**src/rtl/imem_loader.sv**
```systemverilog
// imem_loader
//   Boot-time program loader for the single-cycle core. Takes a byte stream
//   (valid/ready), reads a big-endian 32-bit word count N, then assembles N
//   big-endian instruction words and writes them to instruction memory at
//   word addresses 0..N-1. The core is held in reset until the last write
//   has landed, then released so it fetches from PC = 0.
//
// Ports
//   clk, reset      : clock, synchronous active-high reset
//   i_byte, i_valid : incoming stream byte and its valid
//   o_ready         : a byte is accepted on an edge with i_valid && o_ready
//   o_imem_we       : one-cycle write pulse per assembled word
//   o_imem_addr     : word address (byte address = addr << 2)
//   o_imem_wdata    : instruction word
//   o_cpu_reset     : core reset, high until the load completes
//   o_done          : load complete, core running
//   o_error         : header count exceeded memory capacity
module imem_loader #(
  parameter int ADDR_W = 8
) (
  input  logic              clk,
  input  logic              reset,
  input  logic [7:0]        i_byte,
  input  logic              i_valid,
  output logic              o_ready,
  output logic              o_imem_we,
  output logic [ADDR_W-1:0] o_imem_addr,
  output logic [31:0]       o_imem_wdata,
  output logic              o_cpu_reset,
  output logic              o_done,
  output logic              o_error
);

  localparam logic [2:0] S_HDR  = 3'd0;
  localparam logic [2:0] S_LOAD = 3'd1;
  localparam logic [2:0] S_WR   = 3'd2;
  localparam logic [2:0] S_RUN  = 3'd3;
  localparam logic [2:0] S_ERR  = 3'd4;

  // Capacity in words; compared at 33 bits so 2^ADDR_W itself is legal.
  localparam logic [32:0]     CAP = 33'd1 << ADDR_W;
  localparam logic [ADDR_W:0] ONE = {{ADDR_W{1'b0}}, 1'b1};

  logic [2:0]      state;
  logic [1:0]      byte_cnt;
  logic [23:0]     hdr;      // first three header bytes; the 4th arrives live
  logic [31:0]     word;
  logic [ADDR_W:0] addr;     // one extra bit so a full load never aliases
  logic [ADDR_W:0] rem;      // words still to write
  logic [31:0]     n_next;
  logic            accept;

  assign accept = i_valid && o_ready;
  assign n_next = {hdr, i_byte};

  // Every output is decoded from state or taken straight from a register.
  assign o_ready      = (state == S_HDR) || (state == S_LOAD);
  assign o_imem_we    = (state == S_WR);
  assign o_imem_addr  = addr[ADDR_W-1:0];
  assign o_imem_wdata = word;
  assign o_cpu_reset  = (state != S_RUN);
  assign o_done       = (state == S_RUN);
  assign o_error      = (state == S_ERR);

  always_ff @(posedge clk) begin
    if (reset) begin
      state    <= S_HDR;
      byte_cnt <= '0;
      hdr      <= '0;
      word     <= '0;
      addr     <= '0;
      rem      <= '0;
    end else begin
      case (state)
        S_HDR: if (accept) begin
          hdr      <= {hdr[15:0], i_byte};
          byte_cnt <= byte_cnt + 2'd1;
          if (byte_cnt == 2'd3) begin
            rem <= n_next[ADDR_W:0];
            if (n_next == 32'd0)              state <= S_RUN;
            else if ({1'b0, n_next} > CAP)    state <= S_ERR;
            else                              state <= S_LOAD;
          end
        end
        S_LOAD: if (accept) begin
          word     <= {word[23:0], i_byte};
          byte_cnt <= byte_cnt + 2'd1;
          if (byte_cnt == 2'd3) state <= S_WR;
        end
        S_WR: begin
          // addr/word stay put during this cycle; they advance on its exit edge.
          addr <= addr + ONE;
          rem  <= rem - ONE;
          if (rem == ONE) state <= S_RUN;
          else            state <= S_LOAD;
        end
        S_RUN:   state <= S_RUN;
        S_ERR:   state <= S_ERR;
        default: state <= S_HDR;
      endcase
    end
  end

endmodule

```
**config.mk**
```make
export PLATFORM = ihp-sg13g2
export DESIGN_NAME = imem_loader
export DESIGN_NICKNAME = d
export VERILOG_FILES = /design/src/rtl/imem_loader.sv
export SDC_FILE = /design/constraint.sdc
export NUM_CORES = 1
export LEC_CHECK = 0
export ABC_AREA = 1
export BUFFER_PORTS_ARGS = -buffer_cell sg13g2_buf_2
export CAP_MARGIN = 20
export CORE_UTILIZATION = 57
export CTS_BUF_LIST = sg13g2_buf_16
export DETAILED_ROUTE_END_ITERATION = 7
export PLACE_DENSITY = 0.88
export SLEW_MARGIN = 40
export SYNTH_ARGS = -nofsm -noshare
export SYNTH_HDL_FRONTEND = slang
export SYNTH_SLANG_ARGS = --single-unit
```
**constraint.sdc**
```tcl
create_clock -name clk -period 1.35 [get_ports clk]
set_input_delay 0.27 -clock clk [delete_from_list [all_inputs] [get_ports clk]]
set_output_delay 0.27 -clock clk [all_outputs]
set_load 0.01 [all_outputs]
```
**ihp-sg13g2_excerpts/config.mk**
```make
# Some lines of ihp-sg13g2/config.mk
# A value set with ?= is a default, which the design's own settings replace.
export DONT_USE_CELLS += \
sg13g2_lgcp_1 \
sg13g2_sighold \
sg13g2_slgcp_1 \
sg13g2_dfrbp_2
export MIN_ROUTING_LAYER    ?= Metal2
export MAX_ROUTING_LAYER    ?= Metal5
```
**ihp-sg13g2_excerpts/tech.lef**
```lef
# Some lines of ihp-sg13g2/lef/sg13g2_tech.lef
LAYER Metal2
  TYPE ROUTING ;
  DIRECTION VERTICAL ;
  PITCH 0.48 ;
  WIDTH 0.20 ;
END Metal2
LAYER Metal3
  TYPE ROUTING ;
  DIRECTION HORIZONTAL ;
  PITCH 0.42 ;
  WIDTH 0.20 ;
END Metal3
LAYER Metal4
  TYPE ROUTING ;
  DIRECTION VERTICAL ;
  PITCH 0.48 ;
  WIDTH 0.20 ;
END Metal4
LAYER Metal5
  TYPE ROUTING ;
  DIRECTION HORIZONTAL ;
  PITCH 0.42 ;
  WIDTH 0.20 ;
END Metal5
# Some lines of ihp-sg13g2/lef/sg13g2_stdcell.lef
SITE CoreSite
  CLASS CORE ;
  SIZE 0.48 BY 3.78 ;
END CoreSite
```
**ihp-sg13g2_excerpts/setRC.tcl**
```tcl
# Some lines of ihp-sg13g2/setRC.tcl
# Resistance in kohm and capacitance in pF, per um of wire. Final timing uses extracted values instead.
set_layer_rc -layer Metal2 -resistance 2.53519E-03 -capacitance 1.69121E-04
set_layer_rc -layer Metal3 -resistance 1.54329E-03 -capacitance 1.82832E-04
set_layer_rc -layer Metal4 -resistance 6.31424E-04 -capacitance 1.66454E-04
set_layer_rc -layer Metal5 -resistance 6.84051E-04 -capacitance 8.57431E-05
set_wire_rc -signal -resistance 2.07259E-03 -capacitance 1.73072E-04
set_wire_rc -clock -resistance 2.48603E-03 -capacitance 1.44812E-04
```
**ihp-sg13g2_excerpts/cells.lib**
```liberty
/* Parts of the Liberty data used for synthesis and timing (excerpt, values as in the source). It
   holds, for a selection of cell families, the type with the most instances after synthesis (run
   1). It also covers part of the worst setup path after layout (run 1). Delay tables are given for
   some arcs of that path, cut to the rows and columns near its slews and loads. Everything else is
   left out. */
/* ihp-sg13g2/lib/sg13g2_stdcell_typ_1p20V_25C.lib */
library (sg13g2_stdcell_typ_1p20V_25C) {
  delay_model : table_lookup;
  capacitive_load_unit (1,pf);
  leakage_power_unit : "1pW";
  time_unit : "1ns";
  voltage_unit : "1V";
  nom_temperature : 25;
  nom_voltage : 1.2;
  operating_conditions (sg13g2_stdcell_typ_1p20V_25C) {
    process : 1;
    temperature : 25;
    voltage : 1.2;
  }
  lu_table_template (TIMING_DELAY_7x7ds1) {
    variable_1 : input_net_transition;
    variable_2 : total_output_net_capacitance;
  }
  cell (sg13g2_a21oi_1) {
    area : 9.072;
    cell_leakage_power : 114.477;
    pin (Y) {
      direction : "output";
      function : "!((A1*A2)+B1)";
      max_capacitance : 0.3;
    }
    pin (A1) {
      direction : "input";
      capacitance : 0.00301392;
      rise_capacitance : 0.00298592;
      fall_capacitance : 0.00304192;
    }
    pin (A2) {
      direction : "input";
      capacitance : 0.00304949;
      rise_capacitance : 0.00309582;
      fall_capacitance : 0.00300316;
    }
    pin (B1) {
      direction : "input";
      capacitance : 0.00287829;
      rise_capacitance : 0.0029488;
      fall_capacitance : 0.00280779;
    }
  }
  cell (sg13g2_buf_2) {
    area : 9.072;
    pin (X) {
      direction : "output";
      function : "A";
      max_capacitance : 0.6;
      timing () {
        related_pin : "A";
        timing_sense : positive_unate;
        timing_type : combinational;
        cell_fall (TIMING_DELAY_7x7ds1) {
          index_1 ("0.0966, 0.174");
          index_2 ("0.001, 0.0468, 0.078");
          values ( \
            "0.0973287, 0.160149, 0.195372", \
            "0.121182, 0.185907, 0.221283" \
          );
        }
      }
    }
    pin (A) {
      direction : "input";
      capacitance : 0.00261926;
      rise_capacitance : 0.002663;
      fall_capacitance : 0.00257552;
    }
  }
  cell (sg13g2_dfrbpq_1) {
    area : 48.9888;
    cell_leakage_power : 510.516;
    pin (Q) {
      direction : "output";
      function : "IQ";
      max_capacitance : 0.3;
      timing () {
        related_pin : "CLK";
        timing_sense : non_unate;
        timing_type : rising_edge;
        cell_rise (TIMING_DELAY_7x7ds1) {
          index_1 ("0.0186, 0.0966");
          index_2 ("0.001, 0.0234, 0.039");
          values ( \
            "0.156312, 0.221556, 0.264872", \
            "0.193883, 0.259702, 0.303134" \
          );
        }
      }
    }
    pin (CLK) {
      direction : "input";
      capacitance : 0.00276968;
      rise_capacitance : 0.00296935;
      fall_capacitance : 0.00253673;
    }
    pin (D) {
      direction : "input";
      capacitance : 0.00141962;
      rise_capacitance : 0.00140953;
      fall_capacitance : 0.00142972;
    }
    pin (RESET_B) {
      direction : "input";
      capacitance : 0.00508666;
      rise_capacitance : 0.00509659;
      fall_capacitance : 0.00507838;
    }
    ff (IQ,IQN) {
      clear : "RESET_B'";
      clocked_on : "CLK";
      next_state : "D";
    }
  }
  cell (sg13g2_inv_1) {
    area : 5.4432;
    cell_leakage_power : 63.0032;
    pin (Y) {
      direction : "output";
      function : "!(A)";
      max_capacitance : 0.3;
    }
    pin (A) {
      direction : "input";
      capacitance : 0.00286745;
      rise_capacitance : 0.0029192;
      fall_capacitance : 0.00281571;
    }
  }
  cell (sg13g2_nand2_2) {
    area : 10.8864;
    pin (Y) {
      direction : "output";
      function : "!(A*B)";
      max_capacitance : 0.6;
      timing () {
        related_pin : "A";
        timing_sense : negative_unate;
        timing_type : combinational;
        cell_fall (TIMING_DELAY_7x7ds1) {
          index_1 ("0.0186, 0.0966, 0.174, 0.3294");
          index_2 ("0.001, 0.0468");
          values ( \
            "0.027759, 0.128487", \
            "0.0486642, 0.169885", \
            "0.0604594, 0.205843", \
            "0.0763355, 0.262417" \
          );
        }
      }
    }
    pin (A) {
      direction : "input";
      capacitance : 0.00559162;
      rise_capacitance : 0.00568422;
      fall_capacitance : 0.00549903;
    }
    pin (B) {
      direction : "input";
      capacitance : 0.00571313;
      rise_capacitance : 0.00595231;
      fall_capacitance : 0.00547395;
    }
  }
  cell (sg13g2_nor3_2) {
    area : 16.3296;
    pin (Y) {
      direction : "output";
      function : "!(A+B+C)";
      max_capacitance : 0.6;
      timing () {
        related_pin : "C";
        timing_sense : negative_unate;
        timing_type : combinational;
        cell_rise (TIMING_DELAY_7x7ds1) {
          index_1 ("0.0186, 0.0966, 0.174");
          index_2 ("0.001, 0.0468");
          values ( \
            "0.0462979, 0.253526", \
            "0.0695274, 0.282839", \
            "0.0837911, 0.313448" \
          );
        }
      }
    }
    pin (A) {
      direction : "input";
      capacitance : 0.00575969;
      rise_capacitance : 0.00569391;
      fall_capacitance : 0.00582547;
    }
    pin (B) {
      direction : "input";
      capacitance : 0.0057518;
      rise_capacitance : 0.00575015;
      fall_capacitance : 0.00575344;
    }
    pin (C) {
      direction : "input";
      capacitance : 0.00557185;
      rise_capacitance : 0.00574315;
      fall_capacitance : 0.00540054;
    }
  }
}
```
* Word level (Yosys, flattened, before mapping) *
Cells that the tools add are included.

word-level totals
  bits in registers = 79
  latch bits = 0
  bits in writable memories = 0
  memory bits (read-only) = 0
  bits of input ports = 11
  output and inout bits = 45
  word-level logic and storage cells = 43
  memories kept = 0

cells by class
  add/subtract/negate cells = 3
  $mul = 0
  divide/modulo/power cells = 0
  order comparisons = 1
  equality and inequality tests = 11
  shift-type cells = 0
  muxes and demuxes = 11
  bitwise gates (word level) = 0
  reduce and logical (&&, ||, !) cells = 11

operator list
  kind                                                                      count
  32-bit by 9-bit > comparator with 1-bit output (second input constant)    1
  32-bit zero test                                                          1
  3-bit two-way mux                                                         6
  9-bit two-way mux                                                         2
  9-bit one-hot mux with 2 select lines                                     1
  3-bit one-hot mux with 5 select lines                                     1
  9-bit by 1-bit adder with 9-bit output (second input constant)            1
  9-bit by 1-bit equality test with 1-bit output (second input constant)    1
  9-bit by 1-bit subtractor with 9-bit output (second input constant)       1
  3-bit by 2-bit equality test with 1-bit output (second input constant)    2
  2-bit AND reduction                                                       3
  2-bit by 1-bit inequality test with 1-bit output (second input constant)  2
  2-bit inequality test (second input constant)                             2
  4-bit AND reduction                                                       1
  3-bit by 1-bit equality test with 1-bit output (second input constant)    1
  3-bit equality test (second input constant)                               1
  3-bit zero test                                                           1
  3-bit by 2-bit inequality test with 1-bit output (second input constant)  1
  3-bit AND reduction                                                       1
  2-bit by 1-bit adder with 2-bit output (second input constant)            1
  2-bit equality test (second input constant)                               1
  2-bit two-way mux                                                         1
  2-bit nonzero test                                                        1
  2-bit OR reduction                                                        1
  other kinds (2)                                                           2

* Depth between registers and ports, before layout *
Gate-level depths: netlist (run 1).

  depth after elaboration = 6
  gate-level depth with buffers = 9
  mapped depth without buffers = 8

* Worst setup path after synthesis (run 1) *
OpenSTA, ideal clock, no wires.

  kind = reg-to-reg
  start = register state[1]
  end = register word[0], in the netlist o_imem_wdata[0]
  setup time = 123 ps
  data arrival time = 903 ps
  data required time = 1227 ps
  setup slack = 324 ps
  stages on the path, launching flop included = 9
  buffers on the path = 2
  period minus slack after synthesis = 1026 ps
  cell sequence = dfrbpq_1 -> nor2_1 -> nand2_1 -> inv_1 -> nand2_1 -> buf_4 -> buf_2 -> o21ai_1 -> a21oi_1

on the way
  cells in the longest elaborated chain, start to end = 4
  elaborated cells on any way between the ends = 5
  classes of those cells = 1 x eq/ne; 4 x reduce/logical

ends and longest elaborated chain
  item                                                                                      line  source
  from (decl)                                                                               44    logic [2:0] state;
  from (signal assigned)                                                                    67    state <= S_HDR;
  from (signal assigned)                                                                    80    if (n_next == 32'd0) state <= S_RUN;
  from (signal assigned)                                                                    81    else if ({1'b0, n_next} > CAP) state <= S_ERR;
  3-bit by 1-bit equality test with 1-bit output / 3-bit zero test (equally long branches)  57    assign o_ready = (state == S_HDR) || (state == S_LOAD);
  1-bit logical OR (*)                                                                      57
  named net o_ready                                                                         25    output logic o_ready,
  1-bit logical AND (*)                                                                     53    assign accept = i_valid && o_ready;
  2-bit AND reduction (no line) (*)                                                         -
  to (signal assigned)                                                                      86    word <= {word[23:0], i_byte};
  to (decl)                                                                                 47    logic [31:0] word;

The timed path passes the listed nets; every way through them passes the cells marked *.
A chain may end at the register's enable or synchronous reset.

* Final worst setup path (run 1) *
  start = register state[1]
  end = register addr[7]

on the way
  cells in the longest elaborated chain, start to end = 1

ends and longest elaborated chain
  item                                            line  source
  3-bit by 2-bit equality test with 1-bit output  74    case (state)
  to (signal assigned)                            92    addr <= addr + ONE;
  to (decl)                                       48    logic [ADDR_W:0] addr;

No other way between the ends.

* Use of the excerpt's cells after synthesis (run 1) *
cells by type
  library cell      count  area (um^2)
  dfrbpq_1          78     3821.1
  inv_1             78     424.6
  a21oi_1           69     626.0
  buf_2             7      63.5
  nor3_2            2      32.7
  nand2_2           2      21.8
  other types (15)  186    1603.9
  all cells         422    6593.5

* Slew, load and delay along the final worst setup path (run 1) *
Extracted parasitics: loads include the wires, and delays are computed at the effective capacitance, not at the whole load.

launch
  kind = reg-to-reg
  launch clock arrival = 0.2077 ns

arcs
  library cell  timing arc  transitions   wire delay to the input (ns)  input transition (ns)  load capacitance (pF)  arc delay (ns)  output arrival (ns)
  dfrbpq_1      CLK -> Q    rise -> rise  0.0000                        0.0238                 0.0311                 0.2452          0.4530
  inv_2         A -> Y      rise -> fall  0.0004                        0.1317                 0.0142                 0.0654          0.5188
  nor3_2        C -> Y      fall -> rise  0.0001                        0.0456                 0.0251                 0.1641          0.6830
  nand4_1       D -> Y      rise -> fall  0.0005                        0.1902                 0.0048                 0.1615          0.8450
  buf_2         A -> X      fall -> fall  0.0000                        0.0973                 0.0155                 0.1174          0.9624
  nor3_2        C -> Y      fall -> rise  0.0003                        0.0377                 0.0212                 0.1439          1.1065
  nand2_2       A -> Y      rise -> fall  0.0003                        0.1628                 0.0069                 0.0769          1.1838
  nand2b_1      B -> Y      fall -> rise  0.0000                        0.0555                 0.0048                 0.0509          1.2347
  nor2b_1       B_N -> Y    rise -> rise  0.0000                        0.0402                 0.0053                 0.1065          1.3412

at the end point
  data arrival time = 1.3413 ns
  data required time = 1.4332 ns
  setup slack = 0.0920 ns

==> results of run 1 <==
placed cells by master (no fill, tap or decap), types with 2 or more instances in the layout:
master     n
nand2_2    2
o21ai_1   69
tiehi     78
buf_16    17
a22oi_1    2
nor4_1     4
inv_1     80
dfrbpq_1  78
buf_1     31
nand2_1   26
a21oi_1   69
buf_8      5
nor2_1    28
nand3_1    9
nor3_1    13
nor3_2     3
nand4_1    7
buf_2     58
buf_4      3
nor2b_1    8
layout make-up:
cell class	count	area, um^2	share of cell area [%]
multi-input cells	242	2150	24.8
clock buffers	17	771	8.90
tie cells	78	566	6.54
clock inverters	2	10.9	0.126
flip-flops and latches	78	3820	44.1
repair buffers	97	913	10.5
inverters	79	432	4.99
cell families after synthesis:
kind of cell / synth area share (%)
AOI/OAI and AO/OA: 19.3
buffers and inverters: 9.49
DFF: 58.0
other: 0.110
and+or+nand+nor: 13.1
power breakdown:
group,internal (mW),switching [mW],total [mW]
clock,1.82,0.724,2.54
combinational,0.110,0.193,0.303
sequential,3.25,0.0341,3.29
total,5.18,0.951,6.13
registers in the layout (all words and copies together) (netlist names):
signal / count
rem: 9
byte_cnt: 2
state: 3
o_imem_wdata: 32
addr: 8
hdr: 24
worst max-delay path, cell delays in order, from the launching register on:
cell and delay [ns]:
dfrbpq_1 0.25, inv_2 0.07, nor3_2 0.16, nand4_1 0.16, buf_2 0.12, nor3_2 0.14
nand2_2 0.08, nand2b_1 0.05, nor2b_1 0.11
per-layer routing:
metal | GRT usage, % | vias up | routed length, um | part of all wire (%)
Metal2 | 23.4 | 1370 | 6590 | 55
Metal4 | 0.207 | 0 | 502 | 4.2
Metal5 | 0 | - | 0 | 0
Metal3 | 12.2 | 96 | 4850 | 41
Metal1 | - | 1711 | - | -
repair_timing:
item,in CTS,in global routing
hold endpoints to repair,0,0
hold buffers,0,0
endpoints found under the setup margin,0,2
setup buffers,0,2
gates resized for setup,0,1
path summary, 6_finish.rpt:
| path | startpoint | to |
|---|---|---|
| worst max-delay path | state[1] | addr[7] |
| worst min-delay path | reset | rem[1] |
| worst max register to register | state[1] | addr[7] |
| worst min register to register | o_imem_wdata[31] | o_imem_wdata[31] |
==> metrics.md, run 1 <==
| Metric | Value |
|---|---|
| Total GRT Usage | 8.61% |
| WP data required | approximately 1.4 ns |
| # Taps | 0 |
| Failing checks | max-fanout violations |
| Clk sink count | between 70 and 80 |
| Clock Latency Late Sink | about 0.21 ns |
| Non-filler cells, final | ~590 |
| Fraction of layout cells with a size suffix above 1 | between 15 and 20% |
| Cells after DPL | about 570 |
| Max-Cap Viols | 0 |
| Slew @ Worst Pin | between 0.15 and 0.2 ns |
| Number of vias per cell | 5.36 |
| CP Class | flip-flop to flip-flop |
| Relative slew margins | between 90% and 100% |
| Die area | slightly above 20,000 um^2 |
| PD cells | a little over 700 nW/um^2 |
| Finished Core Util | about three quarters |
| # setup viols final | 0 |
| Clk_skew | 0.00769 ns |
| Top-area cell type share of the netlist area | roughly 58% |
| Worst reg-to-reg setup slack | roughly 0.092 ns |
| F_max | 795 MHz |
| Startpoint types | flip-flop |
| Leak | around 230 nW |
| Core Footprint | 11,300 um^2 |
| Wirelength, routed | around 12,000 um |
| Clock H-tree levels | 4 |
| Placed Area | 7850 um^2 |
| Fin Setup TNS | 0 ns |
| CTS tree | built |
| Largest net degree at the start of global routing | 17 |
| Final hold violations | 0 |
| Die X | between 100 and 150 um |
| Pins over their fanout limit | 1 |
| IO Port Bufs | between 50 and 60 |
| Syn Area/Cell | 15.6 um^2 |
| Yosys cell types | 21 |
| Final HPWL DP | roughly 9000 um |
| Gpl congestion | 0.478 |
| Worst Hold Slack | about 0.24 ns |
| VDD IR max | about 0.0083 V |
| Hold path depth | 2 |
| Setup slack at placement | around 0.11 ns |
| Final Cell Area | a little under 9000 um^2 |
| Area contributors post-synth | dfrbpq_1 (58%), a21oi_1 (9.5%), o21ai_1 (9.5%) |
| Clk root buf | buf_16 |
| Syn Inst Count | 422 |
| CTS Buffer Depth | 2 |
| FF-to-FF path depth | 8 |
| Clk slew on worst S/H paths | roughly 0.020 ns |
| Tmin final | approximately 1.3 ns |
| Nets | a little over 600 |
| WL per Instance | roughly 20 um |
| Min-Delay Path Class | primary input to flip-flop |
| Vias in the first global route | between 3,000 and 4,000 |
| Final WS setup | a little over 0.09 ns |
| Tot Pwr | between 6 and 7 mW |
| Drt first pass iters | 4 |
| Status | complete, but fails checks |
| Final clock period utilization by the worst path | slightly above 90% |
| FILL cells | about 460 |
| Main flop type after synthesis | dfrbpq_1 |
| Starting DRT DRC Count | a little over 200 |
| Worst-path fanout max | 6 |
| Final ANT Viol Nets | 0 |
| Std-Cell Rows | 28 |
| Cell taking the most area after synthesis | dfrbpq_1 |
| Synthesized area | approximately 6600 um^2 |
| Vias | approximately 3,200 |
| Ys Warns | 1 |
| DRC | 0 |
| First-pass GRT wire length | 19,600 um |
| Antenna violations before repair | 0 |
| Post-synthesis sequential area ratio | 58.0% |
| Worst path arrival time | 1.34 ns |
| Antenna cells | 0 |
| Num ports | between 50 and 60 |
| Fin. max-slew vios | 0 |
| CTS Buf Count | 17 |
| Die H | roughly 140 um |
| Initial core utilization | between 50% and 60% |
| Critical Path End Type | flip-flop |
| Yosys reg bits | 78 |
| Area delta synth->final | 31.3% |
| Commonest cells in the synthesized netlist | dfrbpq_1 (78), inv_1 (78), a21oi_1 (69), o21ai_1 (69), nor2_1 (28) |
| Grt total ovfl | 0 |
No activity file was read; power rests on OpenSTA's default activity.
==> run 2, diff against run 1 <==
--- a/config.mk
+++ b/config.mk
@@ -12,6 +12,7 @@
 export CTS_BUF_LIST = sg13g2_buf_16
 export DETAILED_ROUTE_END_ITERATION = 7
 export PLACE_DENSITY = 0.88
+export SETUP_SLACK_MARGIN = 0.2
 export SLEW_MARGIN = 40
 export SYNTH_ARGS = -nofsm -noshare
 export SYNTH_HDL_FRONTEND = slang
==> run 2 against run 1 <==
  * The flow still finishes with violations (max-fanout violations)
  * Largest cell class unchanged
  * Sequential power hardly changed
  * Clock skew hardly changed
  * Power rose by 0.15%
  * Global-route usage up 0.055 points
  * Setup slack improved by 0.059 ns
  * Routed wire length rose by 2.8%
  * Combinational power grew 2%
  * Highest routed layer is now Metal5
==> metrics.md, run 2 (synthesized netlist as in run 1, its figures left out) <==
| Metric | Value |
|---|---|
| Largest register FFs | 32 |
| Clk root buf | buf_16 |
| Fin Setup TNS | 0 ns |
| Final hold violations | 0 |
| Std-Cell Rows | 28 |
| Final WS setup | between 0.15 and 0.2 ns |
| Nets | 610 |
| FILL cells | ~450 |
| Largest stage delay on the critical path | roughly 0.21 ns |
| Antenna cells | 0 |
| P_sw | around 0.95 mW |
| Logic pwr share | ~5.0% |
| Slew @ Worst Pin | approximately 0.18 ns |
| Commonest non-fill, non-tap cell in the layout | inv_1 |
| Grt total ovfl | 0 |
| CTS Buffer Depth | 2 |
| # Taps | 0 |
| Most frequent cells in the layout | inv_1 (79), tiehi (78), dfrbpq_1 (75) |
| Number of vias per cell | roughly 5.4 |
| Final ANT Viol Nets | 0 |
| Worst path arrival time | approximately 1.3 ns |
| Relative slew margins | between 90 and 100% |
| Register area | roughly 3800 um^2 |
| Area occupied by multi-input gates | 2160 um^2 |
| Clk_skew | slightly below 0.008 ns |
| Core Footprint | between 10,000 and 15,000 um^2 |
| Cell mode on critical path | nor3_2 |
| Clk pwr share | between 40% and 50% |
| Fraction of layout cells with a size suffix above 1 | 17.7% |
| Worst-path fanout max | 6 |
| Clk slew on worst S/H paths | 0.02 ns |
| Starting DRT DRC Count | roughly 190 |
| WL Metal2 | about 6600 um |
| Flop pwr share | between 50% and 60% |
| F_max | 834 MHz |
| Area delta synth->final | 32.7% |
| Num ports | 56 |
| DRC | 0 |
| First-pass GRT wire length | a little under 20,000 um |
| Placed Area | between 7000 and 8000 um^2 |
| Setup slack at placement | ~0.11 ns |
| Vias in the first global route | between 3,000 and 4,000 |
| Fin. max-slew vios | 0 |
| Clk sink count | 78 |
| Sw frac | around 16% |
| Int Power | around 5.2 mW |
| # setup viols final | 0 |
| RSZ-0062 raised after global routing | yes |
| CTS tree | built |
| Startpoint types | flip-flop |
| PD cells | approximately 700 nW/um^2 |
| Pins over their fanout limit | 1 |
| WL per Instance | between 20 and 25 um |
| Critical Path End Type | flip-flop |
| Failing checks | max-fanout violations |
| Drt first pass iters | 5 |
| Clock Latency Late Sink | between 0.2 and 0.25 ns |
| IO Port Bufs | 55 |
| Metal4 WL | 791 um |
| Die H | about 140 um |
| Leak | between 200 and 250 nW |
| WP data required | about 1.5 ns |
| Final Cell Area | ~8800 um^2 |
| Gpl congestion | 0.478 |
| Min-Delay Path Class | primary input to flip-flop |
| Crit path max-delay cell type | dfrbpq_2 |
| VDD IR max | between 0.008 and 0.009 V |
| Status | complete, but fails checks |
| Clock H-tree levels | 4 |
| Final clock period utilization by the worst path | 88.8% |
| CTS Buf Count | 17 |
| Die area | 20,300 um^2 |
| Max-Cap Viols | 0 |
| Wirelength, routed | around 12,000 um |
| Worst-path cell chain | inv_2 -> nor3_2 -> nand4_1 -> nor3_2 -> buf_1 -> nand3_1 -> nand2_1 -> nor2b_2 |
| Final HPWL DP | approximately 9000 um |
| Total GRT Usage | between 8 and 9% |
| Tmin final | ~1.2 ns |
| Vias | 3,235 |
| Antenna violations before repair | 0 |
| CP Class | flip-flop to flip-flop |
| Metal3 wire length | between 4000 and 5000 um |
| Tot Pwr | 6.14 mW |
| Die X | about 140 um |
| Largest net degree at the start of global routing | 17 |
| Initial core utilization | around three fifths |
[run 2: cell types whose count changed in the layout (fill, tap and decap cells not counted), sizes merged]
cell / previous run / this run
buf: 114 / 120
[run 2: power by group through the flow]
stage          registers, mW  logic [mW]  clock network, mW
2_1_floorplan           3.31       0.189                  0
5_1_grt                 3.29       0.353               2.67
6_report                3.29       0.309               2.54
4_1_cts                 3.29       0.297               2.58
3_3_place_gp            3.31       0.281                  0
3_5_place_dp            3.31       0.294                  0
[run 2: timing repair]
item / 4_1_cts / 5_1_grt
hold buffers: 0 / 0
endpoints found under the hold margin: 0 / 0
pin swaps: 3 / 6
endpoints found under the setup margin: 22 / 44
setup buffers: 3 / 5
gates resized for setup: 5 / 16
[run 2: through the flow]
stage	hold WS, ns	util [%]	instances
finish	0.244	77.3	599
global route	0.244	77.3	599
CTS	0.234	76.6	594
detailed placement	0.280	69.3	572
global placement	0.274	69.2	570
floorplan	0.269	-	499
[run 2: per-layer routing]
layer,track usage (%),vias to the layer above,share of wire (%)
Metal4,0.207,2,6.4
Metal5,0,-,0.057
Metal3,12.2,133,40
Metal2,23.6,1374,54
Metal1,-,1726,-
[run 2: path summary, 6_finish.rpt]
check	slack, ns	from	cells past startpoint	to
max	0.15	state[1]	8	addr[7]
min	0.24	reset	2	rem[1]
max reg2reg	0.15	state[1]	8	addr[7]
min reg2reg	0.28	o_imem_wdata[31]	2	o_imem_wdata[31]
[run 2: cell type report]
cell class | instances | area share (%)
clock inverters | 2 | 0.124
repair buffers | 103 | 11.2
clock buffers | 17 | 8.81
multi-input cells | 242 | 24.7
tie cells | 78 | 6.47
inverters | 79 | 4.95
flip-flops and latches | 78 | 43.7
[run 2: worst max-delay path, delay by kind of cell, from the launching register on]
kind | cells | cell delay, ns
simple gates | 6 | 0.71
flops | 1 | 0.21
buf+inv | 2 | 0.17
==> run 3, diff against run 2 <==
--- a/config.mk
+++ b/config.mk
@@ -5,7 +5,6 @@
 export SDC_FILE = /design/constraint.sdc
 export NUM_CORES = 1
 export LEC_CHECK = 0
-export ABC_AREA = 1
 export BUFFER_PORTS_ARGS = -buffer_cell sg13g2_buf_2
 export CAP_MARGIN = 20
 export CORE_UTILIZATION = 57
==> run 3 against run 2 <==
  * The run still ends with max-fanout violations unresolved
  * Utilization shrank 0.64 points
  * Critical path type is now flip-flop to output pin
  * First-iteration DRC count grew 33%
  * Count of clock-buffer cells in the layout is the same
  * Clock skew grew 0.0030 ns
  * Worst hold slack lost 0.0012 ns
  * Power shrank 2.6%
  * Clock power is essentially flat
  * Synthesized area grew 1.9%
  * Largest power group unchanged
  * Sequential cell count is the same
  * Highest routed layer is now Metal4
  * Setup slack gained 0.10 ns
  * Critical path depth shrank 3
  * Global-route usage grew 0.38 points
==> metrics.md, run 3 <==
| Metric | Value |
|---|---|
| Status | complete, but fails checks |
| Failing checks | max-fanout violations |
| CTS Buffer Depth | 2 |
| Ys Warns | 1 |
| WP data required | approximately 1.1 ns |
| Leak | between 200 and 250 nW |
| Area contributors post-synth | dfrbpq_1 (57%), nand2_1 (13%), a21oi_1 (8.8%) |
| Non-filler cells, final | between 500 and 600 |
| Nets | ~590 |
| Grt total ovfl | 0 |
| CTS Buf Count | 17 |
| # Taps | 0 |
| Clock H-tree levels | 4 |
| Largest net degree at the start of global routing | 17 |
| WP depth | 5 |
| Worst-path cell chain | nor2_2 -> nand2_2 -> inv_4 -> buf_2 -> buf_2 |
| Hold Buf Count CTS | 0 |
| Main flop type after synthesis | dfrbpq_1 |
| FF-to-FF path depth | 5 |
| Worst path arrival time | 0.83 ns |
| Fraction of layout cells with a size suffix above 1 | 18.2% |
| F_max | 912 MHz |
| Register area | ~3800 um^2 |
| Vias in the first global route | 3,165 |
| Clock Latency Late Sink | 0.22 ns |
| Crit path max-delay cell type | dfrbpq_2 |
| WP buf/inv | 3 |
| Syn Inst Count | slightly above 400 |
| Hold path depth | 2 |
| CP top delay family | buffers and inverters |
| Setup slack at placement | ~0.12 ns |
| IO Port Bufs | between 50 and 60 |
| VDD IR max | 0.00715 V |
| Pins over their fanout limit | 1 |
| Final WS setup | between 0.2 and 0.3 ns |
| Most common cell in the netlist | nand2_1 |
| Relative slew margins | 90.0% |
| Final clock period utilization by the worst path | between 80% and 90% |
| Cell taking the most area after synthesis | dfrbpq_1 |
| Commonest non-fill, non-tap cell in the layout | nand2_1 |
| RSZ-0062 raised after global routing | yes |
| PD cells | approximately 700 nW/um^2 |
| Starting DRT DRC Count | 248 |
| Core Footprint | between 10,000 and 15,000 um^2 |
| Critical Path End Type | output pin |
| Antenna cells | 0 |
| Startpoint types | flip-flop |
| Area occupied by multi-input gates | between 2000 and 3000 um^2 |
| Cell mode on critical path | buf_2 |
| Synthesized area | 6720 um^2 |
| Drt first pass iters | 4 |
| Final ANT Viol Nets | 0 |
| CP Class | flip-flop to output pin |
| Fin Setup TNS | 0 ns |
| Final hold violations | 0 |
| First-pass GRT wire length | about 21,000 um |
| Worst Hold Slack | roughly 0.24 ns |
| Top-area cell type share of the netlist area | about 57% |
| Die area | about 21,000 um^2 |
| Slew @ Worst Pin | 0.250 ns |
| Die H | ~140 um |
| FILL cells | about 460 |
| Area delta synth->final | 30.4% |
| Min-Delay Path Class | primary input to flip-flop |
| Yosys reg bits | 78 |
| Largest stage delay on the critical path | ~0.20 ns |
| Worst-path fanout max | 7 |
| Clk_skew | approximately 0.011 ns |
| Cells after DPL | about 550 |
| CTS tree | built |
| Antenna violations before repair | 0 |
| Clk slew on worst S/H paths | around 0.020 ns |
| Tmin final | ~1.1 ns |
| Num ports | 56 |
| Wirelength, routed | approximately 13,000 um |
| Most frequent cells in the layout | nand2_1 (123), tiehi (78), dfrbpq_1 (75) |
| Fin. max-slew vios | 0 |
| # setup viols final | 0 |
| Clk sink count | 78 |
| Yosys cell types | 33 |
| Total GRT Usage | under 10% |
| Vias | between 3,000 and 4,000 |
| Largest register FFs | 32 |
| Syn Area/Cell | approximately 17 um^2 |
| Gpl congestion | slightly above 0.5 |
| Commonest cells in the synthesized netlist | nand2_1 (124), dfrbpq_1 (78), a21oi_1 (65), nor2_1 (23), buf_1 (12) |
| DRC | 0 |
| Finished Core Util | roughly three quarters |
| Number of vias per cell | about 5.6 |
| Initial core utilization | approximately three fifths |
| WL per Instance | ~23 um |
| Clk root buf | buf_16 |
| Die X | roughly 140 um |
| Post-synthesis sequential area ratio | between 50% and 60% |
| Final HPWL DP | 9900 um |
| Std-Cell Rows | 28 |
| Max-Cap Viols | 0 |
-- run 3: cell count changes in the layout (fill, tap and decap cells not counted), moves of 7 or more --
cell     delta
o21ai_1    -61
nand2_1    +99
inv_1      -72
buf_1       +8
nor3_1      -7
-- run 3: worst register-to-register path, stage by stage (launching register included) --
cell and delay [ns]:
dfrbpq_1 0.21, nor4_2 0.26, and2_2 0.20, mux2_1 0.10
a21oi_1 0.07, nor3_1 0.10
-- run 3: path summary, 6_finish.rpt --
check	startpoint	slack, ns	to
worst min-delay path	reset	0.24	hdr[9]
worst min register to register	o_imem_wdata[24]	0.30	o_imem_wdata[24]
worst max register to register	rem[1]	0.27	rem[6]
worst max-delay path	state[0]	0.25	o_imem_we
-- run 3: power breakdown --
| group | internal [mW] | switching, mW |
|---|---|---|
| Sequential | 3.18 | 0.0249 |
| Clock | 1.82 | 0.752 |
| Combinational | 0.0716 | 0.134 |
| Total | 5.07 | 0.911 |
-- run 3: cells by family (layout without fill, tap and decap cells) --
| kind of cell | Yosys count | after routing | share of synthesized area (%) |
|---|---|---|---|
| compound gates | 84 | 84 | 11.8 |
| simple gates | 193 | 193 | 22.9 |
| other cells | 1 | 78 | 0.108 |
| flops | 78 | 78 | 56.9 |
| mux | 6 | 6 | 1.62 |
| buf+inv | 31 | 129 | 4.51 |
| xor+xnor | 10 | 10 | 2.16 |
-- run 3: area by class of cell --
type	instances	share of cell area, %
clock buffer	17	8.80
clock inverter	2	0.124
inverter	6	0.435
multi-input combinational	293	30.3
sequential	78	43.7
tie	78	6.46
timing repair buffer	104	10.2
-- run 3: per-stage QoR --
step | power [mW] | cell area, um^2
final | 5.98 | 8760
after global routing | 6.12 | 8760
after CTS | 5.98 | 8640
after detailed placement | 3.41 | 7820
after global placement | 3.40 | 7820
after floorplan | 3.35 | 7280
-- run 3: repair_timing --
action / in CTS / in global routing
gates resized for setup: 3 / 23
endpoints found under the setup margin: 29 / 65
pin swaps: 2 / 3
setup buffers: 5 / 2
-- run 3: metal layers --
layer,up-vias,global-route usage [%],wire length (um)
Metal1,1680,-,-
Metal2,1485,25.7,7820
Metal3,89,12.1,4950
Metal4,0,0.0681,459
Metal5,-,0,0
